$ cat config.mk
export PLATFORM = ihp-sg13g2
export DESIGN_NAME = ttl_74161
export DESIGN_NICKNAME = d
export VERILOG_FILES = /design/src/rtl/ttl_74161.sv
export SDC_FILE = /design/constraint.sdc
export NUM_CORES = 1
export LEC_CHECK = 0
export BUFFER_PORTS_ARGS = -buffer_cell sg13g2_buf_2
export CORE_AREA = 24 24 87 90
export CTS_BUF_LIST = sg13g2_buf_8
export DETAILED_ROUTE_END_ITERATION = 16
export DIE_AREA = 0 0 111 114
export GPL_TIMING_DRIVEN = 0
export SETUP_SLACK_MARGIN = 0.5
export SLEW_MARGIN = 25
export SYNTH_ARGS = -nofsm -noshare
export SYNTH_HDL_FRONTEND = slang
export SYNTH_SLANG_ARGS = --single-unit
$ cat constraint.sdc
create_clock -name Clk -period 0.8 [get_ports Clk]
set_input_delay 0.08 -clock Clk [delete_from_list [all_inputs] [get_ports Clk]]
set_output_delay 0.08 -clock Clk [all_outputs]
set_load 0.01 [all_outputs]
$ cat src/rtl/ttl_74161.sv
// 74161-style synchronous presettable binary counter with asynchronous active-low clear.
// RCO flags terminal count gated by ENT, so stages cascade via RCO -> ENT.
module ttl_74161 #(
    parameter int WIDTH      = 4,
    parameter int DELAY_RISE = 0,
    parameter int DELAY_FALL = 0
) (
    input  logic             Clk,
    input  logic             Clear_bar,
    input  logic             Load_bar,
    input  logic             ENP,
    input  logic             ENT,
    input  logic [WIDTH-1:0] D,
    output logic [WIDTH-1:0] Q,
    output logic             RCO
);

    logic [WIDTH-1:0] count_q;
    logic [WIDTH-1:0] count_d;
    logic             rco_d;

    // Load beats counting; counting needs both enables; otherwise hold.
    always_comb begin
        count_d = count_q;
        if (!Load_bar) begin
            count_d = D;
        end else if (ENP && ENT) begin
            count_d = count_q + WIDTH'(1);
        end
    end

    always_ff @(posedge Clk or negedge Clear_bar) begin
        if (!Clear_bar) begin
            count_q <= '0;
        end else begin
            count_q <= count_d;
        end
    end

    // Purely combinational so RCO follows ENT without waiting for a clock.
    assign rco_d = ENT & (&count_q);

    generate
        if (DELAY_RISE == 0 && DELAY_FALL == 0) begin : g_nodly
            assign Q   = count_q;
            assign RCO = rco_d;
        end else begin : g_dly
            assign #(DELAY_RISE, DELAY_FALL) Q   = count_q;
            assign #(DELAY_RISE, DELAY_FALL) RCO = rco_d;
        end
    endgenerate

endmodule

======== After elaboration in Yosys (flattened, before gate mapping) ========
Cells that the tools add are included.
word-level totals
  input bits .............................. 9
  output and inout bits ................... 5
  bits in registers ....................... 4
  logic and storage cells ................. 8
operators by class
  reductions and logical operators ........ 2
  bitwise gates (word level) .............. 1
  muxes and demuxes ....................... 2
  equality and inequality tests ........... 1
  add/subtract/negate cells ............... 1
operator list
  cell                 count
  $mux 4               2
  $add 4x1->4 const B  1
  $reduce_and 4->1     1
  $ne 2x1->1 const B   1
  $and 1x1->1          1
  $logic_and 1x1->1    1

======== Logic depth before layout (Yosys ltp) ========
Gate-level depths: netlist (run 1).
  depth in word-level cells ............... 3
  mapped depth ............................ 3

======== Least setup slack after synthesis (run 1) ========
No wires, ideal clock.
  path type ............................... flip-flop to flip-flop
  start point ............................. register count_q[1], in the netlist Q[1]
  end point ............................... register count_q[2], in the netlist Q[2]
  stages on the path, launching flop included .. 4
  data arrival time ....................... 527 ps
  clock period less this slack ............ 650 ps
  required time ........................... 677 ps
  setup time .............................. 123 ps
  path slack .............................. 150 ps
  path buffers ............................ 0
  path through ............................ dfrbpq_1 -> nand4_1 -> xor2_1 -> a21oi_1
on the way
  cells in the longest elaborated chain, start to end .. 3
RTL lines
  what                      line  source
  start: declaration        18    logic [WIDTH-1:0] count_q;
  start signal: assignment  36    count_q <= count_d;
  $add 4x1->4               28    count_d = count_q + WIDTH'(1);
  $mux 4                    27    end else if (ENP && ENT) begin
  $mux 4                    25    if (!Load_bar) begin
Every way passes these cells. The select of a mux whose other input is x is not followed.
A chain may end at the register's enable or synchronous reset.

======== Worst setup path after layout (run 1) ========
  start point ............................. register count_q[0], in the netlist Q[0]
  end point ............................... register count_q[2], in the netlist Q[2]
Same word-level chain as after synthesis.

==> summary.md, run 1 <==
| Metric | Value |
|---|---|
| Status | completed |
| Pin count of the biggest net entering global routing | 9 |
| VDD IR max | 7790 uV |
| Clk sinks | 4 |
| Per-cell routed wire length | 26.7 um |
| Crit path arrival time | 0.72 ns |
| Port Buffer Count | 13 |
| Total global routing overflow | 0 |
| CP max stage delay | 0.19 ns |
| Rows | 16 |
| Initial antenna violation count | 0 |
| Cell count after synthesis | 25 |
| Final nets | 60 |
| Fraction of layout instances using a drive strength above 1 | 48.0% |
| Max-fanout violation count | 0 |
| Clock skew | 0.000811 ns |
| Type of origin of the critical path | flip-flop |
| Die Y | 114 um |
| Syn Area/Cell | 16.2 um^2 |
| Syn nets | 34 |
| CP Cell Sequence | buf_2 -> nand4_1 -> xor2_1 -> a21oi_1 |
| Pre-CTS WS | 0.0587 ns |
| Sequential share of power | 37.8% |
| Least-Margin Pin Slew | 0.142 ns |
| Prevailing post-synth register cell | dfrbpq_1 |
| #FFs+latches synth | 4 |
| Yosys Warn Count | 1 |
| Pre-antenna DRT Iters | 4 |
| Final Util | 19.2% |
| CTS max path bufs | 2 |
| Critical path's slowest cell | dfrbpq_2 |
| Most frequent cells after synthesis | dfrbpq_1, a21oi_1, nor2_1, xor2_1 |
| Hold-fix buffers, CTS | 0 |
| Ports | 14 |
| Hpwl dp | 1.01 mm |
| Die area | 0.0127 mm^2 |
| Critical path class | flip-flop to flip-flop |
| HP Class | input pin to flip-flop |
| RSZ-0062 raised after global routing | yes |
| First-pass GRT wire length | 1.84 mm |
| Crit. End Element | flip-flop |
| Synth unique cells | 13 |
| CP Max Fanout | 3 |
| Htree depth | 1 |
| Antenna cells | 0 |
| Synth area leader | dfrbpq_1 |
| Drt via density | 5.22 |
| Via Count | 261 |
| Setup Viol. Count Final | 0 |
| Area growth, synth to finish | 80.3% |
| Period Utilization, post-route | 91.1% |
| Clock power share | 42.5% |
| Leak | 195 nW |
| Fmax | 1370 MHz |
| Max cap viols | 0 |
| Placed cells | 39 |
| Yosys top cell area share | 48.4% |
| Internal power | 683 uW |
| Hold WS | 0.135 ns |
| DRC violations left | 0 |
| R2R Setup Slk | 0.07 ns |
| Cell Count, Final, Fillers Out | 50 |
| Number of routed nets with antenna violations | 0 |
| Clock Root Buffer | buf_8 |
| Core footprint | 0.00380 mm^2 |
| GPL Wtd Cong | 0.490 |
| Worst-path clk slew | 0.02 ns |
| Max-slew violations | 0 |
| Initial core utilization | 10.6% |
| Comb power frac | 19.7% |
| Wirelength, routed | 1.34 mm |
| Vias in the first global route | 254 |
| GRT Total Usage | 1.58% |
| Layout fillers | 290 |
| Pwr per Cell Area | 1150 mW/mm^2 |
| Die width | 111 um |
| Worst-Skew Late Latency | 0.12 ns |
| Synth area leaders | dfrbpq_1, xor2_1, a21oi_1 |
| Min Tclk post-route | 0.728 ns |
| Critical Path RT | 0.79 ns |
| CTS tree | built |
| Post-synthesis sequential area ratio | 48.4% |
| Top-count cell post-synth | dfrbpq_1 |
| Final Hold Viols | 0 |
| Post-synthesis instance area | 405 um^2 |
| Tap cells | 0 |
| Worst Slack Setup Final | 0.0716 ns |
| Switch Pwr | 153 uW |
| Fin Setup TNS | 0 ns |
| Num CTS Buffers | 3 |
| Max FFs per register | 4 |
| Slew HR | 94.4% |
| Sw Ratio | 18.3% |
| Iter 0 DRT Violations | 17 |
power by group through the flow:
stage	Combinational, mW	Sequential, mW	Clock, mW
after floorplan	0.0381	0.322	0
after global placement	0.0947	0.317	0
after detailed placement	0.0980	0.318	0
after CTS	0.152	0.314	0.360
after global routing	0.178	0.318	0.370
final	0.165	0.316	0.355
worst max-delay path, delay by kind of cell, from the launching register on:
family / cells / cell delay (ns)
compound gates: 1 / 0.08
simple gates: 1 / 0.12
flops: 1 / 0.19
xor+xnor: 1 / 0.13
buf+inv: 1 / 0.08
cells by family (layout without fill, tap and decap cells):
group	count (synthesis)	count (layout)	share of synthesized area [%]
xor+xnor	3	3	10.8
compound gates	4	4	9.41
simple gates	13	13	30.0
flops	4	4	48.4
buf+inv	1	26	1.35
cells in the final DEF, fill, tap and decap left out:
cell type,synthesis,routed
dfrbpq_2,0,4
inv_1,1,2
a21oi_1,3,3
nand4_1,2,2
nor2_1,3,3
xor2_1,3,3
and3_1,2,2
buf_2,0,13
nor2b_1,1,1
nand2_1,1,1
buf_1,0,4
nand3_1,2,2
and2_1,1,1
nand2b_1,1,1
a22oi_1,1,1
buf_8,0,7
cell type report:
type	instances	area [um^2]	share of cell area, %
clock inverter	1	5.44	0.746
multi-input combinational	20	203	27.9
timing repair buffer	21	241	33.1
sequential	4	203	27.9
inverter	1	5.44	0.746
clock buffer	3	70.8	9.70
layer usage:
metal,vias to the layer above,GRT usage (%),wire length (um)
Metal1,142,-,-
Metal2,115,4.90,901
Metal3,4,1.85,425
Metal4,0,0,9
Metal5,-,0,0
stage by stage:
| stage | cell area (um^2) | total power [mW] |
|---|---|---|
| finish | 729 | 0.835 |
| global route | 729 | 0.865 |
| CTS | 704 | 0.825 |
| detailed placement | 535 | 0.416 |
| global placement | 528 | 0.412 |
| floorplan | 410 | 0.360 |
timing repair:
action | CTS | global route
setup endpoints to repair | 9 | 9
cloned | 0 | 0
setup buffers | 6 | 1
gates resized for setup | 6 | 3
pin swaps | 5 | 2
path summary, 6_finish.rpt:
kind / startpoint / end / cells past startpoint
min in group asynchronous: Clear_bar / Q[0] / 1
worst min register to register: Q[3] / Q[3] / 3
worst min-delay path: D[0] / Q[0] / 3
worst max-delay path: Q[0] / Q[2] / 4
max in group asynchronous: Clear_bar / Q[2] / 1
worst max register to register: Q[0] / Q[2] / 4
Note: power is estimated with default switching activity, not from simulation.
==> inputs of run 2 (changes only) <==
- PLACE_DENSITY: not set -> 0.38
==> summary.md, run 2 (synthesized netlist as in run 1, its figures left out) <==
| Metric | Value |
|---|---|
| Status | completed |
| Fraction of layout instances using a drive strength above 1 | 50.0% |
| CTS max path bufs | 2 |
| DRC violations left | 0 |
| Max-slew violations | 0 |
| GRT Total Usage | 1.59% |
| Worst-Skew Late Latency | 0.12 ns |
| Largest delay share family, worst path | simple AND/OR/NAND/NOR gates |
| CTS tree | built |
| Die width | 111 um |
| Leading cell type in the layout, fill and taps excluded | buf_2 |
| Storage cell area | 203 um^2 |
| Final Hold Viols | 0 |
| Fmax | 1360 MHz |
| Max-fanout violation count | 0 |
| Die Y | 114 um |
| Critical path class | flip-flop to primary output |
| Clock skew | 0.00196 ns |
| Setup Viol. Count Final | 0 |
| Type of origin of the critical path | flip-flop |
| Port Buffer Count | 13 |
| Min Tclk post-route | 0.736 ns |
| Crit path arrival time | 0.66 ns |
| Max FFs per register | 4 |
| Max cap viols | 0 |
| Final nets | 60 |
| Critical path's slowest cell | dfrbpq_2 |
| CP Max Fanout | 3 |
| Layout fillers | 288 |
| Num CTS Buffers | 3 |
| Pre-antenna DRT Iters | 3 |
| Detailed-routing wirelength on Metal2 | 669 um |
| Worst-path clk slew | 0.02 ns |
| Tap cells | 0 |
| Footprint of the multi-input gates | 203 um^2 |
| Crit. End Element | primary output |
| RSZ-0062 raised after global routing | yes |
| DR WL Metal4 | 0 um |
| Slew HR | 94.2% |
| Pin count of the biggest net entering global routing | 9 |
| Least-Margin Pin Slew | 0.146 ns |
| First-pass GRT wire length | 1.94 mm |
| Initial core utilization | 10.6% |
| Drt via density | 5.00 |
| Clk sinks | 4 |
| Period Utilization, post-route | 92.0% |
| Per-cell routed wire length | 26.4 um |
| Iter 0 DRT Violations | 6 |
| Fin Setup TNS | 0 ns |
| Area growth, synth to finish | 87.9% |
| Total global routing overflow | 0 |
| Leak | 194 nW |
| Final Util | 20.0% |
| CP Cell Sequence | and3_1 -> and3_1 -> buf_2 |
| Htree depth | 1 |
| Commonest cells after routing, fill and taps aside | buf_2, buf_8, dfrbpq_2 |
| Buf/Inv on CP | 1 |
| Vias in the first global route | 294 |
| Rows | 16 |
| Pwr per Cell Area | 1130 mW/mm^2 |
| Antenna cells | 0 |
| Die area | 0.0127 mm^2 |
| VDD IR max | 4820 uV |
| Cells on worst reg2reg path | 4 |
| DR WL Metal3 | 649 um |
| HP Class | input pin to flip-flop |
| CP max stage delay | 0.19 ns |
| Initial antenna violation count | 0 |
| Clock Root Buffer | buf_8 |
| Cell repeated most along the worst path | and3_1 |
| Placed cell area | 535 um^2 |
| Hold path depth | 2 |
| Core footprint | 0.00380 mm^2 |
| Critical Path RT | 0.72 ns |
| Post-route cell area | 760 um^2 |
| Number of routed nets with antenna violations | 0 |
| GPL Wtd Cong | 0.480 |
| Ports | 14 |
| Via Count | 250 |
| CP Depth | 3 |
| Wirelength, routed | 1.32 mm |
| Hold-fix buffers, CTS | 0 |
run 2: metal layers:
metal   share of wire [%]  track usage, %
Metal4                  0               0
Metal2                 51            3.66
Metal3                 49            2.78
Metal5                  0               0
run 2: worst reg2reg max path, stage by stage (launching register included):
cell      delay [ns]
dfrbpq_2        0.19
buf_1           0.07
nand4_1         0.11
xor2_1          0.13
a21oi_1         0.07
run 2: power breakdown:
| part | switching [mW] | total (mW) | internal, mW |
|---|---|---|---|
| Clock | 0.0783 | 0.356 | 0.278 |
| Combinational | 0.0609 | 0.183 | 0.123 |
| Sequential | 0.0165 | 0.320 | 0.303 |
| Total | 0.156 | 0.860 | 0.704 |
run 2: final cells by class:
type	instances	area share, %
repair buffers	21	35.8
clock inverters	1	0.716
clock buffers	3	9.31
flip-flops and latches	4	26.7
multi-input cells	20	26.7
inverters	1	0.716
run 2: path summary, 6_finish.rpt:
kind                            from    to  slack, ns
max                             Q[1]   RCO       0.06
min                         Load_bar  Q[2]       0.11
max reg2reg                     Q[1]  Q[2]       0.11
min reg2reg                     Q[3]  Q[3]       0.40
max in group asynchronous  Clear_bar  Q[1]       0.62
min in group asynchronous  Clear_bar  Q[3]       0.16
run 2: per-stage QoR:
stage	setup WS, ns	instances	hold slack (ns)	total power [mW]
finish	0.0643	50	0.112	0.860
global route	0.0319	50	0.138	0.892
CTS	0.0751	50	0.113	0.810
detailed placement	0.0587	39	0.237	0.416
global placement	0.140	38	0.256	0.414
floorplan	0.176	25	0.156	0.360
run 2: what timing repair did:
action / 4_1_cts / 5_1_grt
pin swaps: 2 / 3
gates cloned: 0 / 0
resized for setup: 3 / 9
setup endpoints to repair: 9 / 9
setup buffers: 7 / 0
==> inputs of run 3 (changes only) <==
- BUFFER_PORTS_ARGS: -buffer_cell sg13g2_buf_2 -> -buffer_cell sg13g2_buf_4
==> summary.md, run 3 (synthesized netlist as in run 1, its figures left out) <==
| Metric | Value |
|---|---|
| Fraction of layout instances using a drive strength above 1 | 51.0% |
| Pre-CTS WS | 0.0449 ns |
| Critical Path RT | 0.72 ns |
| RSZ-0062 raised after global routing | yes |
| Cell repeated most along the worst path | and3_1 |
| CP Cell Sequence | and3_1 -> and3_1 -> buf_4 |
| Number of routed nets with antenna violations | 0 |
| Max-fanout violation count | 0 |
| CTS max path bufs | 2 |
| CTS tree | built |
| Worst-path clk slew | 0.02 ns |
| Iter 0 DRT Violations | 16 |
| First-pass GRT wire length | 1.97 mm |
| Type of origin of the critical path | flip-flop |
| Commonest cells after routing, fill and taps aside | buf_4, buf_8, buf_2 |
| Status | completed |
| VDD IR max | 9820 uV |
| Via Count | 263 |
| Critical path class | flip-flop to primary output |
| Pin count of the biggest net entering global routing | 9 |
| Antenna cells | 0 |
| Initial core utilization | 10.6% |
| Port Buffer Count | 13 |
| Die width | 111 um |
| CP Max Fanout | 2 |
| Placed cells | 39 |
| Crit. End Element | primary output |
| Critical path's slowest cell | dfrbpq_2 |
| Fin Setup TNS | 0 ns |
| Hold-fix buffers, CTS | 0 |
| Area growth, synth to finish | 96.4% |
| Slew HR | 94.2% |
| Leak | 194 nW |
| Fmax | 1380 MHz |
| Ports | 14 |
| Die area | 0.0127 mm^2 |
| Clock Root Buffer | buf_8 |
| Placed cell area | 606 um^2 |
| Per-cell routed wire length | 25.0 um |
| Core footprint | 0.00380 mm^2 |
| Final Hold Viols | 0 |
| Htree depth | 1 |
| Total global routing overflow | 0 |
| Max FFs per register | 4 |
| Tap cells | 0 |
| Max cap viols | 0 |
| Post-route cell area | 795 um^2 |
| Crit path arrival time | 0.64 ns |
| Period Utilization, post-route | 90.4% |
| GPL Wtd Cong | 0.477 |
| Least-Margin Pin Slew | 0.145 ns |
| Rows | 16 |
| Buf/Inv on CP | 1 |
| Clk sinks | 4 |
| Setup Viol. Count Final | 0 |
| Worst Slack Setup Final | 0.0771 ns |
| Min Tclk post-route | 0.723 ns |
| Drt via density | 5.16 |
| CP max stage delay | 0.18 ns |
| Pre-antenna DRT Iters | 3 |
| Vias in the first global route | 288 |
| Final nets | 61 |
| Num CTS Buffers | 3 |
| GRT Total Usage | 1.59% |
| Largest delay share family, worst path | simple AND/OR/NAND/NOR gates |
| Pwr per Cell Area | 1070 mW/mm^2 |
| HP Class | input pin to flip-flop |
| Cell Count, Final, Fillers Out | 51 |
| Wirelength, routed | 1.27 mm |
| Leading cell type in the layout, fill and taps excluded | buf_4 |
| DRC violations left | 0 |
| Initial antenna violation count | 0 |
| Die Y | 114 um |
| Clock skew | 0.00157 ns |
| Worst-Skew Late Latency | 0.12 ns |
| Max-slew violations | 0 |
==> run 3: worst register-to-register path, stage by stage (launching register included) <==
cell	delay, ns
dfrbpq_2	0.18
buf_2	0.09
nand4_1	0.11
xor2_1	0.13
a21oi_1	0.07
==> run 3: worst paths after layout <==
| kind | endpoint | cells past startpoint | from | slack [ns] |
|---|---|---|---|---|
| setup / recovery | RCO | 3 | Q[0] | 0.08 |
| hold / removal | Q[2] | 2 | Load_bar | 0.12 |
| setup reg to reg | Q[2] | 4 | Q[0] | 0.10 |
| hold reg to reg | Q[3] | 3 | Q[3] | 0.41 |
| max in group asynchronous | Q[2] | 1 | Clear_bar | 0.63 |
| min in group asynchronous | Q[0] | 1 | Clear_bar | 0.15 |
==> run 3: where the power goes <==
group          total [mW]  internal, mW  switching [mW]
clock network       0.354         0.278          0.0762
logic               0.183         0.118          0.0648
registers           0.313         0.303         0.00994
==> run 3: area by class of cell <==
type / instances / area [um^2]
clock inverter: 1 / 5.44
timing repair buffer: 22 / 307
multi-input combinational: 20 / 203
sequential: 4 / 203
clock buffer: 3 / 70.8
inverter: 1 / 5.44
fill: 281 / 3010
==> run 3: metrics by stage <==
stage | hold slack, ns | utilization, % | total power, mW
after global routing | 0.115 | 20.9 | 0.887
after global placement | 0.255 | 15.7 | 0.436
after floorplan | 0.156 | - | 0.360
after detailed placement | 0.236 | 15.9 | 0.438
final | 0.117 | 20.9 | 0.851
after CTS | 0.114 | 20.0 | 0.837
==> run 3: repair_timing <==
action / 4_1_cts / 5_1_grt
endpoints found under the setup margin: 9 / 9
gates resized for setup: 6 / 4
pin swaps: 4 / 2
setup buffers: 7 / 1
==> run 3: routing by layer <==
layer	wire, um	up-vias	track usage, %	part of all wire (%)
Metal1	-	143	-	-
Metal2	629	120	3.66	49
Metal3	644	0	2.81	51
Metal4	0	0	0	0
Metal5	0	-	0	0
